This design was run with modified .lib files in place of the original ASAP7 PDK's. Gate delays, capacitances and power were changed (see the excerpt below), so these are not the results of the original ASAP7. The PDK's .lef, .gds and wire RC files are unchanged.

**config.mk**
```make
export PLATFORM = asap7
export DESIGN_NAME = pipe_hazard_ctrl_flat
export DESIGN_NICKNAME = d
export VERILOG_FILES = /design/src/rtl/pipe_hazard_ctrl_if.sv /design/src/rtl/pipe_hazard_ctrl.sv /design/src/flat_wrapper.sv
export SDC_FILE = /design/constraint.sdc
export NUM_CORES = 1
export LEC_CHECK = 0
export BC_NLDM_LIB_FILES = /design/modified/asap7sc7p5t_AO_RVT_FF_nldm_211120.lib /design/modified/asap7sc7p5t_INVBUF_RVT_FF_nldm_220122.lib /design/modified/asap7sc7p5t_OA_RVT_FF_nldm_211120.lib /design/modified/asap7sc7p5t_SIMPLE_RVT_FF_nldm_211120.lib /design/modified/asap7sc7p5t_SEQ_RVT_FF_nldm_220123.lib
export BUFFER_PORTS_ARGS = -buffer_cell BUFx2_ASAP7_75t_R
export CAP_MARGIN = 20
export CORE_MARGIN = 1.2
export CORE_UTILIZATION = 51
export CORNER = BC
export CTS_CLUSTER_SIZE = 16
export DETAILED_ROUTE_END_ITERATION = 10
export PLACE_DENSITY = 0.86
export SLEW_MARGIN = 20
export SYNTH_ARGS = -nofsm -noshare
export SYNTH_HDL_FRONTEND = slang
export SYNTH_SLANG_ARGS = --single-unit
export TNS_END_PERCENT = 50
```
**constraint.sdc**
```tcl
# times in ps, capacitances in fF
create_clock -name clk -period 370 [get_ports clk]
set_input_delay 55.5 -clock clk [delete_from_list [all_inputs] [get_ports clk]]
set_output_delay 55.5 -clock clk [all_outputs]
set_load 1 [all_outputs]
```
**src/rtl/pipe_hazard_ctrl_if.sv**
```systemverilog
// Hazard inputs and per-stage hold/flush controls exchanged between the
// pipeline datapath (master) and the hazard sequencer (slave).
interface pipe_hazard_ctrl_if;
    logic [4:0]  rs_id;
    logic [4:0]  rt_id;
    logic [4:0]  rt_ex;
    logic        memread_ex;
    logic        branch_taken_ex;
    logic        mem_req_mem;
    logic        mem_ack;
    logic        pc_hold;
    logic        ifid_hold;
    logic        idex_hold;
    logic        exmem_hold;
    logic        ifid_flush;
    logic        idex_flush;
    logic        timeout_err;
    logic [15:0] stall_cnt;
    logic [15:0] flush_cnt;

    modport master (
        output rs_id, rt_id, rt_ex, memread_ex, branch_taken_ex, mem_req_mem, mem_ack,
        input  pc_hold, ifid_hold, idex_hold, exmem_hold, ifid_flush, idex_flush,
               timeout_err, stall_cnt, flush_cnt
    );

    modport slave (
        input  rs_id, rt_id, rt_ex, memread_ex, branch_taken_ex, mem_req_mem, mem_ack,
        output pc_hold, ifid_hold, idex_hold, exmem_hold, ifid_flush, idex_flush,
               timeout_err, stall_cnt, flush_cnt
    );
endinterface

```
**src/rtl/pipe_hazard_ctrl.sv**
```systemverilog
// Stall/flush sequencer merging load-use, taken-branch and memory-wait hazards.
// Optional statistics counters are built only when HAZ_STATS_EN is defined.
module pipe_hazard_ctrl #(
    parameter int unsigned MEM_WAIT_MAX = 15,
    parameter int unsigned CNT_W        = 8
) (
    input  logic               clk,
    input  logic               rst_n,
    pipe_hazard_ctrl_if.slave  hz
);
    typedef enum logic [1:0] {
        ST_RUN      = 2'd0,
        ST_MEM_WAIT = 2'd1,
        ST_ERR      = 2'd2
    } state_t;

    localparam logic [CNT_W-1:0] WAIT_MAX_C = CNT_W'(MEM_WAIT_MAX);
    localparam logic [CNT_W-1:0] WAIT_ONE_C = CNT_W'(1);

    state_t           state_r;
    logic [CNT_W-1:0] wait_cnt_r;
    logic             timeout_err_r;
    logic             lu_s;
    logic             mw_s;
    logic [3:0]       hold_s;   // {pc, ifid, idex, exmem}
    logic [1:0]       flush_s;  // {ifid, idex}

    assign lu_s = hz.memread_ex && (hz.rt_ex != 5'd0) &&
                  ((hz.rt_ex == hz.rs_id) || (hz.rt_ex == hz.rt_id));
    assign mw_s = hz.mem_req_mem && !hz.mem_ack;

    // Zero-latency decode of hold/flush controls from state and hazard inputs
    always_comb begin
        hold_s  = 4'b0000;
        flush_s = 2'b00;
        case (state_r)
            ST_RUN: begin
                if (mw_s) begin
                    hold_s = 4'b1111;
                end else if (hz.branch_taken_ex) begin
                    flush_s = 2'b11;
                end else if (lu_s) begin
                    // idex is flushed, not held: the bubble replaces the dependent op
                    hold_s  = 4'b1100;
                    flush_s = 2'b01;
                end else begin
                    hold_s = 4'b0000;
                end
            end
            ST_MEM_WAIT: begin
                if (!hz.mem_ack) begin
                    hold_s = 4'b1111;
                end else begin
                    hold_s = 4'b0000;
                end
            end
            ST_ERR:  hold_s = 4'b1111;
            default: hold_s = 4'b1111;
        endcase
    end

    assign hz.pc_hold     = hold_s[3];
    assign hz.ifid_hold   = hold_s[2];
    assign hz.idex_hold   = hold_s[1];
    assign hz.exmem_hold  = hold_s[0];
    assign hz.ifid_flush  = flush_s[1];
    assign hz.idex_flush  = flush_s[0];
    assign hz.timeout_err = timeout_err_r;

    // Memory-wait state machine with bounded wait counter and sticky timeout
    always_ff @(posedge clk or negedge rst_n) begin
        if (!rst_n) begin
            state_r       <= ST_RUN;
            wait_cnt_r    <= '0;
            timeout_err_r <= 1'b0;
        end else begin
            case (state_r)
                ST_RUN: begin
                    if (mw_s) begin
                        state_r    <= ST_MEM_WAIT;
                        wait_cnt_r <= WAIT_ONE_C;
                    end
                end
                ST_MEM_WAIT: begin
                    if (hz.mem_ack) begin
                        state_r    <= ST_RUN;
                        wait_cnt_r <= '0;
                    end else if (wait_cnt_r == WAIT_MAX_C) begin
                        state_r       <= ST_ERR;
                        timeout_err_r <= 1'b1;
                    end else begin
                        wait_cnt_r <= wait_cnt_r + WAIT_ONE_C;
                    end
                end
                ST_ERR: begin
                    state_r       <= ST_ERR;
                    timeout_err_r <= 1'b1;
                end
                default: begin
                    // An illegal encoding is treated as a fault and locks the pipeline
                    state_r       <= ST_ERR;
                    timeout_err_r <= 1'b1;
                end
            endcase
        end
    end

`ifdef HAZ_STATS_EN
    logic [15:0] stall_cnt_r;
    logic [15:0] flush_cnt_r;
    logic        run_s;

    assign run_s = (state_r == ST_RUN) && !mw_s;

    // Saturating statistics for branch flushes and load-use stalls
    always_ff @(posedge clk or negedge rst_n) begin
        if (!rst_n) begin
            stall_cnt_r <= 16'd0;
            flush_cnt_r <= 16'd0;
        end else begin
            if (run_s && hz.branch_taken_ex && (flush_cnt_r != 16'hFFFF)) begin
                flush_cnt_r <= flush_cnt_r + 16'd1;
            end
            if (run_s && !hz.branch_taken_ex && lu_s && (stall_cnt_r != 16'hFFFF)) begin
                stall_cnt_r <= stall_cnt_r + 16'd1;
            end
        end
    end

    assign hz.stall_cnt = stall_cnt_r;
    assign hz.flush_cnt = flush_cnt_r;
`else
    assign hz.stall_cnt = 16'd0;
    assign hz.flush_cnt = 16'd0;
`endif
endmodule

```
**src/flat_wrapper.sv**
```systemverilog
// flat-port wrapper written by rule: the top's interface ports become plain ports
module pipe_hazard_ctrl_flat 
#(
    parameter int unsigned MEM_WAIT_MAX = 15,
    parameter int unsigned CNT_W        = 8
)
  (clk, rst_n, hz_rs_id, hz_rt_id, hz_rt_ex, hz_memread_ex, hz_branch_taken_ex, hz_mem_req_mem, hz_mem_ack, hz_pc_hold, hz_ifid_hold, hz_idex_hold, hz_exmem_hold, hz_ifid_flush, hz_idex_flush, hz_timeout_err, hz_stall_cnt, hz_flush_cnt);
  pipe_hazard_ctrl_if hz_i ();
  input  logic clk;
  input  logic rst_n;
  input wire logic [$bits(hz_i.rs_id)-1:0] hz_rs_id;
  input wire logic [$bits(hz_i.rt_id)-1:0] hz_rt_id;
  input wire logic [$bits(hz_i.rt_ex)-1:0] hz_rt_ex;
  input wire logic [$bits(hz_i.memread_ex)-1:0] hz_memread_ex;
  input wire logic [$bits(hz_i.branch_taken_ex)-1:0] hz_branch_taken_ex;
  input wire logic [$bits(hz_i.mem_req_mem)-1:0] hz_mem_req_mem;
  input wire logic [$bits(hz_i.mem_ack)-1:0] hz_mem_ack;
  output wire logic [$bits(hz_i.pc_hold)-1:0] hz_pc_hold;
  output wire logic [$bits(hz_i.ifid_hold)-1:0] hz_ifid_hold;
  output wire logic [$bits(hz_i.idex_hold)-1:0] hz_idex_hold;
  output wire logic [$bits(hz_i.exmem_hold)-1:0] hz_exmem_hold;
  output wire logic [$bits(hz_i.ifid_flush)-1:0] hz_ifid_flush;
  output wire logic [$bits(hz_i.idex_flush)-1:0] hz_idex_flush;
  output wire logic [$bits(hz_i.timeout_err)-1:0] hz_timeout_err;
  output wire logic [$bits(hz_i.stall_cnt)-1:0] hz_stall_cnt;
  output wire logic [$bits(hz_i.flush_cnt)-1:0] hz_flush_cnt;
  assign hz_i.rs_id = hz_rs_id;
  assign hz_i.rt_id = hz_rt_id;
  assign hz_i.rt_ex = hz_rt_ex;
  assign hz_i.memread_ex = hz_memread_ex;
  assign hz_i.branch_taken_ex = hz_branch_taken_ex;
  assign hz_i.mem_req_mem = hz_mem_req_mem;
  assign hz_i.mem_ack = hz_mem_ack;
  assign hz_pc_hold = hz_i.pc_hold;
  assign hz_ifid_hold = hz_i.ifid_hold;
  assign hz_idex_hold = hz_i.idex_hold;
  assign hz_exmem_hold = hz_i.exmem_hold;
  assign hz_ifid_flush = hz_i.ifid_flush;
  assign hz_idex_flush = hz_i.idex_flush;
  assign hz_timeout_err = hz_i.timeout_err;
  assign hz_stall_cnt = hz_i.stall_cnt;
  assign hz_flush_cnt = hz_i.flush_cnt;
  pipe_hazard_ctrl #(.MEM_WAIT_MAX(MEM_WAIT_MAX), .CNT_W(CNT_W)) u_core (.clk(clk), .rst_n(rst_n), .hz(hz_i));
endmodule
```
**asap7_excerpts/config.mk**
```make
# From asap7/config.mk (excerpt)
# The design's config.mk overrides what is set with ?=.
export DONT_USE_CELLS          = *x1p*_ASAP7* *xp*_ASAP7*
export DONT_USE_CELLS          += SDF* ICG*
export IO_PLACER_H             ?= M4
export IO_PLACER_V             ?= M5
export PLACE_DENSITY ?= 0.60
export MIN_ROUTING_LAYER       ?= M2
export MIN_CLK_ROUTING_LAYER   ?= M4
export MAX_ROUTING_LAYER       ?= M7
```
**asap7_excerpts/tech.lef**
```lef
# From asap7/lef/asap7_tech_1x_201209.lef (excerpt)
LAYER M1
  TYPE ROUTING ;
  DIRECTION VERTICAL ;
  PITCH 0.036 ;
  WIDTH 0.018 ;
END M1
LAYER M2
  TYPE ROUTING ;
  DIRECTION HORIZONTAL ;
  WIDTH 0.018 ;
  PITCH 0.045 0.036 ;
END M2
LAYER M3
  TYPE ROUTING ;
  DIRECTION VERTICAL ;
  PITCH 0.036 ;
  WIDTH 0.018 ;
END M3
LAYER M4
  TYPE ROUTING ;
  DIRECTION HORIZONTAL ;
  PITCH 0.048 ;
  WIDTH 0.024 ;
END M4
LAYER M5
  TYPE ROUTING ;
  DIRECTION VERTICAL ;
  PITCH 0.048 ;
  WIDTH 0.024 ;
END M5
LAYER M6
  TYPE ROUTING ;
  DIRECTION HORIZONTAL ;
  PITCH 0.064 ;
  WIDTH 0.032 ;
END M6
LAYER M7
  TYPE ROUTING ;
  DIRECTION VERTICAL ;
  PITCH 0.064 ;
  WIDTH 0.032 ;
  TYPE ROUTING ;
  DIRECTION VERTICAL ;
END M7
# From asap7/lef/asap7sc7p5t_28_R_1x_220121a.lef (excerpt)
SITE asap7sc7p5t
  CLASS CORE ;
  SIZE 0.054 BY 0.270 ;
END asap7sc7p5t
```
**asap7_excerpts/setRC.tcl**
```tcl
# From asap7/setRC.tcl (excerpt)
# kohm/um and fF/um, for estimates until the routed wires are extracted.
set_layer_rc -layer M2 -resistance 4.62311E-02 -capacitance 1.84542E-01
set_layer_rc -layer M3 -resistance 3.63251E-02 -capacitance 1.53955E-01
set_layer_rc -layer M4 -resistance 2.03083E-02 -capacitance 1.89434E-01
set_layer_rc -layer M5 -resistance 1.93005E-02 -capacitance 1.71593E-01
set_layer_rc -layer M6 -resistance 1.18619E-02 -capacitance 1.76146E-01
set_layer_rc -layer M7 -resistance 1.25311E-02 -capacitance 1.47030E-01
set_wire_rc -signal -resistance 3.23151E-02 -capacitance 1.73323E-01
set_wire_rc -clock -resistance 5.13971E-02 -capacitance 1.44549E-01
```
**asap7_excerpts/modified/cells.lib**
```liberty
/* modified .lib (not the original values) */
/* Excerpt of the modified library that the flow read. Cells: for some kinds of gate, the type with
   the most instances after synthesis of run 1. It also covers part of the worst setup path after
   synthesis of run 1. Some of that path's arcs have their delay table, with only the index points
   near the path's slews and loads. Further tables are examples, with their first few index points
   only. All files have the units and conditions of the first. Everything else is left out. */
/* /design/modified/asap7sc7p5t_AO_RVT_FF_nldm_211120.lib (modified) */
library (asap7sc7p5t_AO_RVT_FF_nldm_211120) {
  delay_model : table_lookup;
  capacitive_load_unit (1,ff);
  leakage_power_unit : "1pW";
  time_unit : "1ps";
  voltage_unit : "1V";
  input_threshold_pct_fall : 50;
  input_threshold_pct_rise : 50;
  nom_voltage : 0.77;
  output_threshold_pct_fall : 50;
  output_threshold_pct_rise : 50;
  slew_lower_threshold_pct_fall : 10;
  slew_lower_threshold_pct_rise : 10;
  slew_upper_threshold_pct_fall : 90;
  slew_upper_threshold_pct_rise : 90;
  lu_table_template (delay_template_7x7_x1) {
    variable_1 : input_net_transition;
    variable_2 : total_output_net_capacitance;
  }
  cell (AO21x1_ASAP7_75t_R) {
    area : 0.08748;
    leakage_power () {
      value : 41.0076;
    }
    pin (Y) {
      direction : output;
      function : "(A1 * A2) + (B)";
      timing () {
        related_pin : "A2";
        timing_sense : positive_unate;
        timing_type : combinational;
        cell_rise (delay_template_7x7_x1) {
          index_1 ("10, 20");
          index_2 ("0.72, 1.44, 2.88");
          values ( \
            "15.288, 17.8047, 22.3235", \
            "17.6971, 20.2754, 24.826" \
          );
        }
      }
    }
    pin (A1) {
      direction : input;
      capacitance : 0.471206;
      rise_capacitance : 0.471206;
      fall_capacitance : 0.464814;
    }
    pin (A2) {
      direction : input;
      capacitance : 0.481971;
      rise_capacitance : 0.481971;
      fall_capacitance : 0.481841;
    }
    pin (B) {
      direction : input;
      capacitance : 0.482192;
      rise_capacitance : 0.476382;
      fall_capacitance : 0.482192;
    }
  }
}
/* /design/modified/asap7sc7p5t_INVBUF_RVT_FF_nldm_220122.lib (modified) */
library (asap7sc7p5t_INVBUF_RVT_FF_nldm_211120) {
  lu_table_template (delay_template_7x7_x1) {
    variable_1 : input_net_transition;
    variable_2 : total_output_net_capacitance;
  }
  power_lut_template (power_template_7x7_x1) {
    variable_1 : input_transition_time;
    variable_2 : total_output_net_capacitance;
  }
  cell (BUFx2_ASAP7_75t_R) {
    area : 0.0729;
    leakage_power () {
      value : 66.9735;
    }
    pin (Y) {
      direction : output;
      function : "A";
      timing () {
        related_pin : "A";
        timing_sense : positive_unate;
        timing_type : combinational;
        cell_rise (delay_template_7x7_x1) {
          index_1 ("5, 10, 20, 40");
          index_2 ("1.44, 2.88");
          values ( \
            "14.7579, 17.4177", \
            "16.5312, 19.1842", \
            "19.6739, 22.3102", \
            "23.9404, 26.6616" \
          );
        }
      }
      internal_power () {
        related_pin : "A";
        rise_power (power_template_7x7_x1) {
          index_1 ("5, 10");
          index_2 ("1.44, 2.88, 5.76");
          values ( \
            "0.292899, 0.306266, 0.320453", \
            "0.284132, 0.295771, 0.309277" \
          );
        }
      }
    }
    pin (A) {
      direction : input;
      capacitance : 0.628976;
      rise_capacitance : 0.628976;
      fall_capacitance : 0.62861;
    }
  }
  cell (INVx1_ASAP7_75t_R) {
    area : 0.04374;
    leakage_power () {
      value : 19.2436;
    }
    pin (Y) {
      direction : output;
      function : "!A";
      timing () {
        related_pin : "A";
        timing_sense : negative_unate;
        timing_type : combinational;
        cell_rise (delay_template_7x7_x1) {
          index_1 ("5, 10");
          index_2 ("0.72, 1.44, 2.88");
          values ( \
            "5.0451, 6.96343, 10.7198", \
            "6.48081, 8.59696, 12.3364" \
          );
        }
      }
    }
    pin (A) {
      direction : input;
      capacitance : 0.64953;
      rise_capacitance : 0.649494;
      fall_capacitance : 0.64953;
    }
  }
}
/* /design/modified/asap7sc7p5t_OA_RVT_FF_nldm_211120.lib (modified) */
library (asap7sc7p5t_OA_RVT_FF_nldm_211120) {
  lu_table_template (delay_template_7x7_x1) {
    variable_1 : input_net_transition;
    variable_2 : total_output_net_capacitance;
  }
  cell (OA211x2_ASAP7_75t_R) {
    area : 0.11664;
    pin (Y) {
      direction : output;
      function : "(A1 * B * C) + (A2 * B * C)";
      timing () {
        related_pin : "A1";
        timing_sense : positive_unate;
        timing_type : combinational;
        cell_rise (delay_template_7x7_x1) {
          index_1 ("10, 20");
          index_2 ("1.44, 2.88, 5.76");
          values ( \
            "29.0902, 32.9945, 39.6963", \
            "32.9169, 36.916, 43.5926" \
          );
        }
      }
    }
    pin (A1) {
      direction : input;
      capacitance : 0.508696;
      rise_capacitance : 0.504441;
      fall_capacitance : 0.508696;
    }
    pin (A2) {
      direction : input;
      capacitance : 0.536194;
      rise_capacitance : 0.535863;
      fall_capacitance : 0.536194;
    }
    pin (B) {
      direction : input;
      capacitance : 0.410796;
      rise_capacitance : 0.410796;
      fall_capacitance : 0.404474;
    }
    pin (C) {
      direction : input;
      capacitance : 0.420425;
      rise_capacitance : 0.420425;
      fall_capacitance : 0.412793;
    }
  }
  cell (OA21x2_ASAP7_75t_R) {
    area : 0.10206;
    leakage_power () {
      value : 95.8983;
    }
    pin (Y) {
      direction : output;
      function : "(A1 * B) + (A2 * B)";
    }
    pin (A1) {
      direction : input;
      capacitance : 0.581256;
      rise_capacitance : 0.573513;
      fall_capacitance : 0.581256;
    }
    pin (A2) {
      direction : input;
      capacitance : 0.609581;
      rise_capacitance : 0.609581;
      fall_capacitance : 0.609516;
    }
    pin (B) {
      direction : input;
      capacitance : 0.598142;
      rise_capacitance : 0.598142;
      fall_capacitance : 0.591497;
    }
  }
}
/* /design/modified/asap7sc7p5t_SIMPLE_RVT_FF_nldm_211120.lib (modified) */
library (asap7sc7p5t_SIMPLE_RVT_FF_nldm_250407) {
  lu_table_template (delay_template_7x7) {
    variable_1 : input_net_transition;
    variable_2 : total_output_net_capacitance;
  }
  power_lut_template (power_template_7x7) {
    variable_1 : input_transition_time;
    variable_2 : total_output_net_capacitance;
  }
  cell (AND4x1_ASAP7_75t_R) {
    area : 0.10206;
    cell_leakage_power : 40.1603;
    leakage_power () {
      value : 40.1603;
    }
    pin (Y) {
      direction : output;
      function : "(A * B * C * D)";
    }
    pin (A) {
      direction : input;
      capacitance : 0.591831;
      rise_capacitance : 0.590749;
      fall_capacitance : 0.591831;
    }
    pin (B) {
      direction : input;
      capacitance : 0.552473;
      rise_capacitance : 0.552473;
      fall_capacitance : 0.542984;
    }
    pin (C) {
      direction : input;
      capacitance : 0.5509;
      rise_capacitance : 0.5509;
      fall_capacitance : 0.540569;
    }
    pin (D) {
      direction : input;
      capacitance : 0.56705;
      rise_capacitance : 0.56705;
      fall_capacitance : 0.556063;
    }
  }
  cell (AND5x1_ASAP7_75t_R) {
    area : 0.11664;
    pin (Y) {
      direction : output;
      function : "(A * B * C * D * E)";
      timing () {
        related_pin : "E";
        timing_sense : positive_unate;
        timing_type : combinational;
        cell_rise (delay_template_7x7) {
          index_1 ("5, 10");
          index_2 ("5.76, 11.52");
          values ( \
            "63.589, 86.9812", \
            "64.5289, 87.9189" \
          );
        }
      }
    }
    pin (A) {
      direction : input;
      capacitance : 0.509203;
      rise_capacitance : 0.507523;
      fall_capacitance : 0.509203;
    }
    pin (B) {
      direction : input;
      capacitance : 0.468935;
      rise_capacitance : 0.468935;
      fall_capacitance : 0.459817;
    }
    pin (C) {
      direction : input;
      capacitance : 0.467663;
      rise_capacitance : 0.467663;
      fall_capacitance : 0.457733;
    }
    pin (D) {
      direction : input;
      capacitance : 0.467374;
      rise_capacitance : 0.467374;
      fall_capacitance : 0.456899;
    }
    pin (E) {
      direction : input;
      capacitance : 0.504365;
      rise_capacitance : 0.504365;
      fall_capacitance : 0.493107;
    }
  }
  cell (NAND2x1_ASAP7_75t_R) {
    area : 0.08748;
    cell_leakage_power : 53.3066;
    leakage_power () {
      value : 53.3066;
    }
    pin (Y) {
      direction : output;
      function : "(!A) + (!B)";
      timing () {
        related_pin : "A";
        timing_sense : negative_unate;
        timing_type : combinational;
        cell_rise (delay_template_7x7) {
          index_1 ("5, 10");
          index_2 ("0.72, 1.44");
          values ( \
            "8.68553, 10.9281", \
            "10.5213, 12.7772" \
          );
        }
      }
    }
    pin (A) {
      direction : input;
      capacitance : 1.13293;
      rise_capacitance : 1.13293;
      fall_capacitance : 1.09758;
    }
    pin (B) {
      direction : input;
      capacitance : 1.13458;
      rise_capacitance : 1.13289;
      fall_capacitance : 1.13458;
    }
  }
  cell (NOR3x2_ASAP7_75t_R) {
    area : 0.2916;
    cell_leakage_power : 55.2748;
    leakage_power () {
      value : 55.2748;
    }
    pin (Y) {
      direction : output;
      function : "(!A * !B * !C)";
      timing () {
        related_pin : "A";
        timing_sense : negative_unate;
        timing_type : combinational;
        cell_rise (delay_template_7x7) {
          index_1 ("5, 10");
          index_2 ("1.44, 2.88, 5.76");
          values ( \
            "11.1654, 14.5415, 20.9883", \
            "13.3985, 16.7901, 23.2665" \
          );
        }
      }
    }
    pin (A) {
      direction : input;
      capacitance : 3.16151;
      rise_capacitance : 3.16151;
      fall_capacitance : 3.15005;
    }
    pin (B) {
      direction : input;
      capacitance : 3.09063;
      rise_capacitance : 2.98256;
      fall_capacitance : 3.09063;
    }
    pin (C) {
      direction : input;
      capacitance : 2.86875;
      rise_capacitance : 2.75216;
      fall_capacitance : 2.86875;
    }
  }
  cell (OR4x1_ASAP7_75t_R) {
    area : 0.10206;
    cell_leakage_power : 29.3647;
    leakage_power () {
      value : 29.3647;
    }
    pin (Y) {
      direction : output;
      function : "(A) + (B) + (C) + (D)";
      timing () {
        related_pin : "A";
        timing_sense : positive_unate;
        timing_type : combinational;
        cell_rise (delay_template_7x7) {
          index_1 ("5, 10, 20");
          index_2 ("0.72, 1.44, 2.88");
          values ( \
            "10.0691, 12.1481, 16.0471", \
            "11.5078, 13.5893, 17.4997", \
            "13.491, 15.614, 19.5577" \
          );
        }
      }
    }
    pin (A) {
      direction : input;
      capacitance : 0.584668;
      rise_capacitance : 0.584668;
      fall_capacitance : 0.583288;
    }
    pin (B) {
      direction : input;
      capacitance : 0.546144;
      rise_capacitance : 0.535908;
      fall_capacitance : 0.546144;
    }
    pin (C) {
      direction : input;
      capacitance : 0.544977;
      rise_capacitance : 0.533703;
      fall_capacitance : 0.544977;
    }
    pin (D) {
      direction : input;
      capacitance : 0.561094;
      rise_capacitance : 0.548836;
      fall_capacitance : 0.561094;
    }
  }
  cell (TIEHIx1_ASAP7_75t_R) {
    area : 0.04374;
    cell_leakage_power : 0.631338;
    leakage_power () {
      value : 0.631338;
    }
    pin (H) {
      direction : output;
      function : "1";
    }
  }
  cell (XNOR2x2_ASAP7_75t_R) {
    area : 0.16038;
    cell_leakage_power : 138.929;
    leakage_power () {
      value : 138.929;
    }
    pin (Y) {
      direction : output;
      function : "(A * B) + (!A * !B)";
      timing () {
        related_pin : "A";
        timing_sense : non_unate;
        timing_type : combinational;
        cell_rise (delay_template_7x7) {
          index_1 ("5, 10");
          index_2 ("1.44, 2.88");
          values ( \
            "29.0294, 32.2038", \
            "30.647, 33.8289" \
          );
        }
      }
      internal_power () {
        related_pin : "B";
        rise_power (power_template_7x7) {
          index_1 ("5, 10");
          index_2 ("1.44, 2.88");
          values ( \
            "1.30689, 1.32751", \
            "1.2944, 1.31379" \
          );
        }
      }
    }
    pin (A) {
      direction : input;
      capacitance : 0.833325;
      rise_capacitance : 0.828389;
      fall_capacitance : 0.833325;
    }
    pin (B) {
      direction : input;
      capacitance : 0.781042;
      rise_capacitance : 0.781042;
      fall_capacitance : 0.707027;
    }
  }
}
/* /design/modified/asap7sc7p5t_SEQ_RVT_FF_nldm_220123.lib (modified) */
library (asap7sc7p5t_SEQ_RVT_FF_nldm_220123) {
  lu_table_template (delay_template_7x7) {
    variable_1 : input_net_transition;
    variable_2 : total_output_net_capacitance;
  }
  power_lut_template (passive_power_template_7x1) {
    variable_1 : input_transition_time;
  }
  cell (DFFASRHQNx1_ASAP7_75t_R) {
    area : 0.37908;
    leakage_power () {
      value : 104.869;
    }
    pin (QN) {
      direction : output;
      function : "IQN";
      timing () {
        related_pin : "CLK";
        timing_sense : non_unate;
        timing_type : rising_edge;
        cell_rise (delay_template_7x7) {
          index_1 ("5, 10");
          index_2 ("0.72, 1.44");
          values ( \
            "35.4661, 38.8568", \
            "36.9206, 40.321" \
          );
        }
      }
    }
    pin (CLK) {
      direction : input;
      capacitance : 0.568562;
      rise_capacitance : 0.568562;
      fall_capacitance : 0.568343;
      internal_power () {
        when : "(!D * !RESETN * !SETN * !QN)";
        rise_power (passive_power_template_7x1) {
          index_1 ("5, 10");
          values ( \
            "0.44154, 0.435151" \
          );
        }
      }
    }
    pin (D) {
      direction : input;
      capacitance : 0.704475;
      rise_capacitance : 0.704475;
      fall_capacitance : 0.701177;
    }
    pin (RESETN) {
      direction : input;
      capacitance : 0.907287;
      rise_capacitance : 0.907287;
      fall_capacitance : 0.904342;
    }
    pin (SETN) {
      direction : input;
      capacitance : 1.31584;
      rise_capacitance : 1.31318;
      fall_capacitance : 1.31584;
    }
    ff (IQN,IQNN) {
      clear : "!SETN";
      clocked_on : "CLK";
      next_state : "!D";
      preset : "!RESETN";
    }
  }
}
```
The following results are with the modified .lib, not the original.
======== Yosys cells after proc, flatten, opt, wreduce, memory -nomap -nowiden ========
Index checks and enable logic that the tools add are counted.
storage, ports and cells
  register bits ........................... 11
  input bits .............................. 21
  output and inout port bits .............. 39
operators by class
  add/subtract/negate cells ............... 1
  eq/ne operators ......................... 9
  multiplexer cells ....................... 20
  bitwise gates (word level) .............. 1
  reductions and logical operators ........ 11
operators by type and width
  cell                                                                      number
  8-bit two-way mux                                                         3
  4-bit two-way mux                                                         4
  8-bit case mux with 2 select lines                                        1
  2-bit two-way mux                                                         6
  5-bit == test                                                             2
  8-bit by 1-bit adder with 8-bit output (second input constant)            1
  8-bit by 4-bit == test with 1-bit output (second input constant)          1
  4-bit case mux with 2 select lines                                        1
  3-bit AND reduction                                                       2
  5-bit nonzero test                                                        1
  2-bit by 1-bit inequality test with 1-bit output (second input constant)  2
  2-bit case mux with 2 select lines                                        1
  1-bit logical AND                                                         3
  1-bit two-way mux                                                         3
  3-bit by 2-bit inequality test with 1-bit output (second input constant)  1
  3-bit inequality test (second input constant)                             1
  2-bit by 1-bit == test with 1-bit output (second input constant)          1
  2-bit logical NOT                                                         1
  2-bit inequality test (second input constant)                             1
  1-bit case mux with 2 select lines                                        1
  2-bit AND reduction                                                       1
  2-bit nonzero test                                                        1
  1-bit logical NOT                                                         1
  1-bit logical OR                                                          1
  1-bit NOT                                                                 1

======== Depth between registers and ports, before layout ========
Gate-level depths: netlist of run 1.
  word-level depth ........................ 7
  depth in mapped cells ................... 6

======== Worst setup path after synthesis of run 1 ========
OpenSTA, ideal clock, no wires.
  path kind ............................... input to output
  start ................................... in hz_rt_ex[0]
  end ..................................... out hz_pc_hold
  arrival time ............................ 190.2 ps
  setup slack ............................. 124.3 ps
  stages .................................. 5
  buffers on the path ..................... 1
  cell sequence ........................... XNOR2x2 -> AND5x1 -> OA211x2 -> AO21x1 -> BUFx2
between the ends
  cells in the longest elaborated chain, start to end .. 7
  elaborated cells on any way between the ends .. 10
  classes of those cells .................. 2 x eq/ne; 4 x mux; 4 x reduce/logical
ends and longest elaborated chain
  item                                                          RTL line                                        RTL
  start, declared                                               flat_wrapper.sv:13                              input wire logic [$bits(hz_i.rt_ex)-1:0] hz_rt_ex;
  5-bit == test / 5-bit nonzero test (equally long branches)    pipe_hazard_ctrl.sv:29, pipe_hazard_ctrl.sv:28
  1-bit logical OR / 1-bit logical AND (equally long branches)  pipe_hazard_ctrl.sv:29, pipe_hazard_ctrl.sv:28
  1-bit logical AND *                                           pipe_hazard_ctrl.sv:28                          assign lu_s = hz.memread_ex && (hz.rt_ex != 5'd0) &&
  4-bit two-way mux *                                           pipe_hazard_ctrl.sv:42                          end else if (lu_s) begin
  4-bit two-way mux *                                           pipe_hazard_ctrl.sv:40                          end else if (hz.branch_taken_ex) begin
  4-bit two-way mux *                                           pipe_hazard_ctrl.sv:38                          if (mw_s) begin
  4-bit case mux with 2 select lines *                          pipe_hazard_ctrl.sv:36                          case (state_r)
  end, declared                                                 flat_wrapper.sv:18                              output wire logic [$bits(hz_i.pc_hold)-1:0] hz_pc_hold;
Every way passes the cells marked *; elsewhere a longest branch is shown, timed or not.

======== Final worst setup path of run 1 ========
  start ................................... reg u_core.state_r[1]
  end ..................................... out hz_pc_hold
between the ends
  cells in the longest elaborated chain, start to end .. 2
  elaborated cells on any way between the ends .. 3
  classes of those cells .................. 1 x eq/ne; 1 x mux; 1 x reduce/logical
ends and longest elaborated chain
  item                                                                                  RTL line                RTL
  start, declared                                                                       pipe_hazard_ctrl.sv:20  state_t state_r;
  start signal, assigned                                                                pipe_hazard_ctrl.sv:73  state_r <= ST_RUN;
  start signal, assigned                                                                pipe_hazard_ctrl.sv:80  state_r <= ST_MEM_WAIT;
  start signal, assigned                                                                pipe_hazard_ctrl.sv:86  state_r <= ST_RUN;
  2-bit by 1-bit == test with 1-bit output / 2-bit logical NOT (equally long branches)  pipe_hazard_ctrl.sv:36
  4-bit case mux with 2 select lines *                                                  pipe_hazard_ctrl.sv:36
Marks and branches as above.

======== Use of the excerpt's cells after synthesis of run 1 ========
instances and area
  cell type                      number  total area (µm²)
  BUFx2                          36      2.624
  INVx1                          16      0.700
  DFFASRHQNx1                    11      4.170
  XNOR2x2                        10      1.604
  AO21x1                         8       0.700
  AND4x1                         5       0.510
  AND5x1                         4       0.467
  OR4x1                          4       0.408
  NAND2x1                        4       0.350
  OA21x2                         3       0.306
  OA211x2                        2       0.233
  NOR3x2                         1       0.292
  TIEHIx1                        1       0.044
  types not in the excerpt (16)  26      3.135
  total                          131     15.542

======== Cell delays on the worst setup path before layout of run 1 ========
OpenSTA, ideal clock, no wires.
launch
  path kind ............................... input to output
  input arrival ........................... 55.5 ps
arc by arc
  cell type  arc    transitions  input transition (ps)  fanout  load capacitance (fF)  arc delay (ps)  output arrival (ps)
  XNOR2x2    A->Y   fall->rise   0.0                    1       0.50                   25.4            80.9
  AND5x1     E->Y   rise->rise   8.7                    1       0.50                   42.9            123.8
  OA211x2    A1->Y  rise->rise   16.3                   2       0.99                   30.3            154.1
  AO21x1     A2->Y  rise->rise   12.4                   2       1.63                   19.0            173.1
  BUFx2      A->Y   rise->rise   14.4                   1       1.00                   17.1            190.2
at the end point
  arrival time ............................ 190.2 ps
  required time ........................... 314.5 ps
  setup slack ............................. 124.3 ps

The following results are with the modified .lib, not the original.
==> flow_metrics.env, run 1 <==
export IMPL_synth_ff_type="DFFASRHQNx1"
export IMPL_worstMarginPinSlew_ps=79.0
export IMPL_portBuffers=27
export IMPL_dp_cells=199
export IMPL_die_width_um=7.92
export IMPL_cpPeakStageDelay_ps=64
export IMPL_via_per_inst=5.63
export IMPL_diodes=0
export IMPL_reg2reg_from="u_core.state_r[0]"
export IMPL_rows=19
export IMPL_crit_type="reg -> out"
export IMPL_synth_top_area_share=0.268
export IMPL_htree_levels=1
export IMPL_netlist_top_cells_area="DFFASRHQNx1, BUFx2, XNOR2x2"
export IMPL_yosysWarnings=1
export IMPL_clock_fmax_ghz=3.36
export IMPL_static_leakage_power_nw=5.75
export IMPL_synth_largest_area_cell="DFFASRHQNx1"
export IMPL_netlist_area_um2=15.5
export IMPL_clkSinkCount=11
export IMPL_die_area_um2=62.7
export IMPL_rsz0062_at_grt="no"
export IMPL_worst_path_max_delay_cell="DFFASRHQNx1"
export IMPL_hold_viol_final=0
export IMPL_cts_setup_buffers=0
export IMPL_path_cells="OA211x2 > OA211x2 > AO21x1 > BUFx2"
export IMPL_gp_congestion=0.511
export IMPL_hp_class="in -> async"
export IMPL_grt_max_degree=12
export IMPL_syn_to_final_growth_pct=15.2
export IMPL_cap_violations=0
export IMPL_netlist_instances=131
export IMPL_reg2regPathDepth=4
export IMPL_drtAntennaViolNets=0
export IMPL_cp_common_cell="OA211x2"
export IMPL_ir_drop_mv=5.38
export IMPL_synth_seq_area_share=0.268
export IMPL_stdcell_count=203
export IMPL_post_cts_resized=0
export IMPL_wl_per_cell_um=1.60
export IMPL_die_h_um=7.92
export IMPL_period_needed_ps=297
export IMPL_dpl_hpwl_um=283
export IMPL_start_util=0.555
export IMPL_cts_made_buffers=3
export IMPL_cts_hold_buf=0
export IMPL_slew_headroom=0.753
export IMPL_synth_avg_cell_area_um2=0.119
export IMPL_wirelength_um=325
export IMPL_io_pins=60
export IMPL_r2r_end="u_core.wait_cnt_r[7]"
export IMPL_endpoint_kind="output pin"
export IMPL_cts_tree="done"
export IMPL_core_um2=28.0
export IMPL_grt_overflow_total=0
export IMPL_drv_slew=0
export IMPL_path_clk_slew_ps=22
export IMPL_grt_total_usage=0.0635
export IMPL_synth_commonest_cells="BUFx2, INVx1, DFFASRHQNx1"
export IMPL_drcViolationCount=0
export IMPL_drtPass1Iterations=2
export IMPL_cp_required_ps=315
export IMPL_layout_drive_gt1_share=0.339
export IMPL_postLayoutCoreUtil=0.640
export IMPL_worst_setup_path_start_kind="flip-flop"
export IMPL_ys_ff_latch=11
export IMPL_path_max_fanout=11
export IMPL_cts_buffer_depth=2
export IMPL_grt_pass1_wl_um=498
export IMPL_yosysMostFrequentCell="BUFx2"
export IMPL_tns_ps=0
export IMPL_finClkSkew_ps=2.86
export IMPL_nNetsFinal=187
export IMPL_finalCritPeriodShare=0.804
export IMPL_ff2ff_setup_slack_ps=152
export IMPL_drt_iter0_drc=37
export IMPL_insertion_delay_ps=36
export IMPL_crit_path_start="u_core.state_r[1]"
export IMPL_fin_total_pwr_uw=125
export IMPL_outcome="complete, no violations"
export IMPL_synth_cell_types=29
export IMPL_first_global_vias=1166
export IMPL_p_per_area_nw_per_um2=6990
export IMPL_cp_arrival_ps=242
export IMPL_setup_violations_final=0
export IMPL_clock_root_buffer="BUFx2"
export IMPL_async_reset_ff_frac=1.00
export IMPL_vias=1142
-- power breakdown --
group / internal, mW / switching, mW
sequential: 0.0422 / 0.00562
combinational: 0.0248 / 0.0162
clock: 0.0186 / 0.0176
-- worst max-delay path: cells and delay by family, from the launching register on --
family                 cells  cell delay, ps
AO/OA/AOI/OAI              3             124
buffers and inverters      1              18
flip-flops                 1              64
-- layer usage --
metal | vias to the layer above | track usage | wire, µm
M7 | - | 0 | 0
M6 | 0 | 0 | 0
M5 | 0 | 0.0259 | 23
M4 | 26 | 0.0403 | 46
M3 | 88 | 0.142 | 156
M2 | 590 | 0.101 | 97
M1 | 438 | - | -
-- metrics by stage --
step | hold slack (ps) | setup WS (ps) | instance area, µm²
floorplan | 36.0 | 124 | 17.3
global placement | 37.6 | 105 | 17.6
detailed placement | 38.1 | 104 | 17.6
CTS | 24.6 | 72.5 | 17.9
global route | 23.2 | 65.1 | 17.9
finish | 23.9 | 72.6 | 17.9
-- cell usage in the layout (no fill, tap or decap) --
cell type / n
OR4x1: 4
OAI22x1: 1
AO22x1: 2
OAI21x1: 1
OR3x1: 2
AND2x2: 3
DFFASRHQNx1: 11
BUFx2: 31
AND4x1: 5
AND3x2: 1
OA211x2: 2
AO211x2: 3
AND5x1: 4
TIEHIx1: 11
OA21x2: 3
XNOR2x2: 10
AO32x1: 1
OR5x1: 1
NAND2x1: 4
AND3x1: 4
AO21x1: 8
AOI21x1: 1
OA31x2: 1
OR2x2: 1
NOR3x2: 1
AO221x1: 1
INVx1: 16
TIELOx1: 32
-- how the worst max path moves through the flow --
| stage | end | slack, ps |
|---|---|---|
| floorplan | hz_pc_hold | 124 |
| global placement | hz_pc_hold | 105 |
| detailed placement | hz_pc_hold | 104 |
| CTS | hz_pc_hold | 73 |
| global route | hz_pc_hold | 65 |
| finish | hz_pc_hold | 73 |
-- cells by family after synthesis --
logic type,share of synthesized area
AND/OR/NAND/NOR,0.201
AO/OA/AOI/OAI,0.197
XOR/XNOR,0.103
flip-flops,0.268
buffers and inverters,0.225
other,0.00563
-- final cells by class --
| type | count | area, µm² |
|---|---|---|
| Clock buffer | 4 | 0.292 |
| Fill cell | 149 | 10.1 |
| Inverter | 16 | 0.700 |
| Multi-Input combinational cell | 64 | 7.79 |
| Sequential cell | 11 | 4.17 |
| Tap cell | 38 | 1.11 |
| Tie cell | 43 | 1.88 |
| Timing Repair Buffer | 27 | 1.97 |
-- registers in the layout (all words and copies together) (netlist names) --
| name | flops |
|---|---|
| u_core.hz.timeout_err | 1 |
| u_core.wait_cnt_r | 8 |
| u_core.state_r | 2 |
Note: power is estimated with default switching activity, not from simulation.
==> inputs of run 2 (changes only) <==
- CORE_UTILIZATION: 51 -> 43
- PLACE_DENSITY: 0.86 -> 0.78
- clock period: 370 -> 260 ps (I/O delays scaled with it)
The following results are with the modified .lib, not the original.
==> run 2 against run 1 <==
Against the previous run: via count increased by 1.5%; worst setup slack got worse by 57 ps; wire length decreased by 4.3%; register-to-register slack got worse by 110 ps; sequential cell count unchanged; critical path type unchanged.
==> flow_metrics.env, run 2 (synthesized netlist as in run 1, its figures left out) <==
export IMPL_rows=21
export IMPL_die_area_um2=70.8
export IMPL_drcViolationCount=0
export IMPL_io_pins=60
export IMPL_cpLargestDelayFamily="compound AO/OA/AOI/OAI gates"
export IMPL_layout_drive_gt1_share=0.347
export IMPL_p_seq_frac=0.382
export IMPL_wirelength_um=311
export IMPL_crit_type="reg -> out"
export IMPL_vias=1159
export IMPL_power_internal_uw=119
export IMPL_period_needed_ps=244
export IMPL_cp_required_ps=221
export IMPL_drt_iter0_drc=32
export IMPL_p_per_area_nw_per_um2=9700
export IMPL_via_per_inst=5.55
export IMPL_hp_class="in -> async"
export IMPL_rsz0062_at_grt="no"
export IMPL_clock_fmax_ghz=4.10
export IMPL_diodes=0
export IMPL_drtAntennaViolNets=0
export IMPL_outcome="complete, no violations"
export IMPL_die_width_um=8.41
export IMPL_gp_congestion=0.507
export IMPL_cap_violations=0
export IMPL_slew_headroom=0.753
export IMPL_ir_drop_mv=2.78
export IMPL_setup_ws_ps=15.9
export IMPL_cpPeakStageDelay_ps=46
export IMPL_cp_arrival_ps=205
export IMPL_clock_root_buffer="BUFx2"
export IMPL_clkPwrFrac=0.280
export IMPL_grt_max_degree=12
export IMPL_insertion_delay_ps=36
export IMPL_swShare=0.325
export IMPL_grt_total_usage=0.0560
export IMPL_syn_to_final_growth_pct=17.1
export IMPL_fin_total_pwr_uw=177
export IMPL_drtPass1Iterations=2
export IMPL_dpl_instance_area_um2=17.8
export IMPL_core_um2=33.7
export IMPL_path_clk_slew_ps=21
export IMPL_finalCritPeriodShare=0.939
export IMPL_cts_setup_buffers=1
export IMPL_endpoint_kind="output pin"
export IMPL_fillers=183
export IMPL_finClkSkew_ps=2.11
export IMPL_clkSinkCount=11
export IMPL_largest_register_ffs=8
export IMPL_static_leakage_power_nw=5.93
export IMPL_worstMarginPinSlew_ps=79.0
export IMPL_cp_common_cell="OA211x2"
export IMPL_cp_num_buf_inv=1
export IMPL_htree_levels=1
export IMPL_switchingPower_uw=57.5
export IMPL_design_area_um2=18.2
export IMPL_hold_viol_final=0
export IMPL_cts_hold_buf=0
export IMPL_worst_path_max_delay_cell="OA211x2"
export IMPL_dp_slack_ps=26.9
export IMPL_dpl_hpwl_um=271
export IMPL_first_global_vias=1141
export IMPL_path_cells="OA211x2 > OA211x2 > AO21x1 > BUFx2"
export IMPL_grt_pass1_wl_um=506
export IMPL_layout_commonest_cell="TIELOx1"
export IMPL_cts_buffer_depth=2
export IMPL_pwr_share_comb=0.338
export IMPL_cts_made_buffers=3
export IMPL_reg2reg_from="u_core.state_r[0]"
export IMPL_drv_slew=0
export IMPL_setup_violations_final=0
export IMPL_path_max_fanout=3
export IMPL_crit_path_start="u_core.state_r[1]"
export IMPL_grt_overflow_total=0
export IMPL_final_cell_mix="TIELOx1, BUFx2, INVx1"
export IMPL_start_util=0.461
export IMPL_die_h_um=8.41
export IMPL_postLayoutCoreUtil=0.540
export IMPL_tns_ps=0
export IMPL_nNetsFinal=189
export IMPL_cts_tree="done"
export IMPL_post_cts_resized=0
export IMPL_wl_per_cell_um=1.49
export IMPL_worst_setup_path_start_kind="flip-flop"
export IMPL_regMostFlops="u_core.wait_cnt_r"
export IMPL_portBuffers=27
==> run 2: worst reg2reg max path, delay by kind of cell, from the launching register on <==
kind | cells | stage delay [ps]
AOI/OAI and AO/OA | 2 | 73
and+or+nand+nor | 1 | 58
DFF | 1 | 44
buffers and inverters | 2 | 34
==> run 2: area by class of cell <==
class                   instances  area (µm²)  share of cell area
multi-input cells              64        7.79               0.428
flip-flops and latches         11        4.17               0.229
repair buffers                 29        2.14               0.118
tie cells                      43        1.88               0.103
well taps                      42        1.22              0.0673
inverters                      16       0.700              0.0385
clock buffers                   3       0.219              0.0120
clock inverters                 1      0.0729             0.00401
==> run 2: path summary, 6_finish.rpt <==
kind | to | slack, ps | depth (start not counted)
min | u_core.wait_cnt_r[4] | 7 | 1
min reg2reg | u_core.hz.timeout_err | 38 | 1
max | hz_pc_hold | 16 | 4
min in group clk | u_core.hz.timeout_err | 38 | 1
max reg2reg | u_core.wait_cnt_r[7] | 39 | 5
max in group asynchronous | u_core.state_r[0] | 244 | 1
==> run 2: power by group through the flow <==
stage | logic (mW) | registers, mW | clock network (mW)
2_1_floorplan | 0.0561 | 0.0690 | 0
3_3_place_gp | 0.0570 | 0.0698 | 0
3_5_place_dp | 0.0576 | 0.0699 | 0
4_1_cts | 0.0591 | 0.0676 | 0.0499
5_1_grt | 0.0626 | 0.0681 | 0.0526
6_report | 0.0597 | 0.0675 | 0.0494
==> run 2: stage by stage <==
stage	hold WS, ps	std cells
global route	5.80	209
detailed placement	37.1	204
global placement	37.6	204
floorplan	22.8	172
finish	6.80	209
CTS	7.31	209
==> run 2: per-layer routing <==
layer	track usage	wire (µm)
M2	0.102	98
M3	0.106	135
M4	0.0459	51
M5	0.0243	26
M6	0	0
M7	0	0
==> inputs of run 3 (changes only) <==
- clock period: 260 -> 212 ps (I/O delays scaled with it)
The following results are with the modified .lib, not the original.
==> run 3 against run 2 <==
Against the previous run: the run now ends with setup timing unresolved; critical path type unchanged; sequential share of layout area is 1.0 points lower; worst hold slack worse by 5.7 ps; clock power is 23% higher; critical endpoint is now hz_ifid_hold; largest power group is now combinational logic.
==> flow_metrics.env, run 3 (synthesized netlist as in run 1, its figures left out) <==
export IMPL_io_pins=60
export IMPL_start_util=0.461
export IMPL_worstMarginPinSlew_ps=45.1
export IMPL_hp_class="in -> async"
export IMPL_violations="setup timing"
export IMPL_p_per_area_nw_per_um2=12000
export IMPL_ir_drop_mv=2.98
export IMPL_period_needed_ps=230
export IMPL_grt_pass1_wl_um=516
export IMPL_reg2regPathDepth=6
export IMPL_path_clk_slew_ps=19
export IMPL_nNetsFinal=197
export IMPL_die_area_um2=70.8
export IMPL_rows=21
export IMPL_path_max_fanout=2
export IMPL_slew_headroom=0.859
export IMPL_drcViolationCount=0
export IMPL_layout_commonest_cell="TIELOx1"
export IMPL_cp_arrival_ps=199
export IMPL_endpoint_kind="output pin"
export IMPL_drt_iter0_drc=23
export IMPL_cts_tree="done"
export IMPL_finClkSkew_ps=2.56
export IMPL_cpPeakStageDelay_ps=44
export IMPL_cts_made_buffers=3
export IMPL_worst_setup_path_start_kind="flip-flop"
export IMPL_hold_viol_final=0
export IMPL_seq_area_um2=4.17
export IMPL_cp_common_cell="OA211x2"
export IMPL_portBuffers=27
export IMPL_drv_slew=0
export IMPL_clock_fmax_ghz=4.34
export IMPL_fillers=185
export IMPL_grt_max_degree=12
export IMPL_grt_total_usage=0.0577
export IMPL_static_leakage_power_nw=6.68
export IMPL_htree_levels=1
export IMPL_clock_root_buffer="BUFx2"
export IMPL_first_global_vias=1240
export IMPL_layout_drive_gt1_share=0.377
export IMPL_syn_to_final_growth_pct=22.5
export IMPL_largest_register_ffs=8
export IMPL_path_cells="OA211x2 > OA211x2 > AO21x1 > BUFx2"
export IMPL_reg2reg_from="u_core.state_r[0]"
export IMPL_diodes=0
export IMPL_die_width_um=8.41
export IMPL_grt_overflow_total=0
export IMPL_setup_ws_ps=-18.4
export IMPL_vias=1172
export IMPL_via_per_inst=5.40
export IMPL_multi_input_area_um2=7.84
export IMPL_dpl_hpwl_um=282
export IMPL_outcome="finished with violations"
export IMPL_finalCritPeriodShare=1.09
export IMPL_die_h_um=8.41
export IMPL_fin_total_pwr_uw=228
export IMPL_r2r_end="u_core.wait_cnt_r[0]"
export IMPL_dp_slack_ps=-6.50
export IMPL_ff2ff_setup_slack_ps=11
export IMPL_core_um2=33.7
export IMPL_cts_buffer_depth=2
export IMPL_insertion_delay_ps=36
export IMPL_rsz0062_at_grt="yes"
export IMPL_cts_hold_buf=0
export IMPL_crit_type="reg -> out"
export IMPL_tns_ps=-49.8
export IMPL_drtPass1Iterations=3
export IMPL_wl_per_cell_um=1.47
export IMPL_cp_required_ps=180
export IMPL_wirelength_um=320
export IMPL_regMostFlops="u_core.wait_cnt_r"
export IMPL_final_cell_mix="TIELOx1, BUFx2, INVx1"
export IMPL_drtAntennaViolNets=0
export IMPL_crit_path_start="u_core.state_r[0]"
export IMPL_cap_violations=0
export IMPL_clkSinkCount=11
export IMPL_gp_congestion=0.488
export IMPL_worst_path_max_delay_cell="OA211x2"
export IMPL_setup_violations_final=3
[run 3: cell count changes in the layout (fill, tap and decap cells not counted)]
cell	previous run	this run
AND2x2	3	2
AND2x4	0	1
BUFx2	30	29
BUFx3	2	11
BUFx6f	0	1
INVx3	1	0
[run 3: layout make-up]
class / instances / share of cell area
tie: 43 / 0.0988
timing repair buffer: 37 / 0.154
inverter: 16 / 0.0368
clock buffer: 4 / 0.0153
multi-input combinational: 64 / 0.412
sequential: 11 / 0.219
tap: 42 / 0.0643
[run 3: repair_timing]
item	CTS	global route
setup buffers	2	0
pin swaps	0	1
resized for setup	0	3
endpoints found under the setup margin	4	4
[run 3: power by group]
group          switching, mW  total (mW)  internal [mW]
logic                 0.0331      0.0864         0.0533
registers            0.00678      0.0806         0.0738
clock network         0.0282      0.0606         0.0324
total                 0.0680       0.228          0.160
[run 3: metrics by stage]
step | utilization | area, µm² | hold WS [ps] | cells
after global placement | 0.549 | 18.5 | 37.3 | 211
final | 0.565 | 19.0 | 1.12 | 217
after CTS | 0.563 | 19.0 | 0.896 | 217
after global routing | 0.565 | 19.0 | 0.969 | 217
after detailed placement | 0.549 | 18.5 | 37.3 | 211
after floorplan | - | 17.4 | 15.6 | 172
[run 3: routing by layer]
layer / vias to the layer above / routed length, µm / track usage / share of wire
M6: 0 / 0 / 0 / 0
M3: 93 / 147 / 0.120 / 0.46
M2: 586 / 100 / 0.0951 / 0.31
M5: 0 / 26 / 0.0236 / 0.081
M7: - / 0 / 0 / 0
M1: 458 / - / - / -
M4: 35 / 46 / 0.0453 / 0.14
[run 3: how the worst max path moves through the flow]
stage / slack (ps) / depth (start not counted) / to
2_1_floorplan: 0.3 / 5 / hz_pc_hold
3_5_place_dp: -7 / 6 / hz_pc_hold
5_1_grt: -25 / 4 / hz_pc_hold
6_report: -18 / 4 / hz_ifid_hold
3_3_place_gp: -5 / 6 / hz_pc_hold
4_1_cts: -19 / 4 / hz_pc_hold
[run 3: critical path, delay by kind of cell, from the launching register on]
kind            cells  cell delay [ps]
compound gates      3              103
buf+inv             1               17
flops               1               42
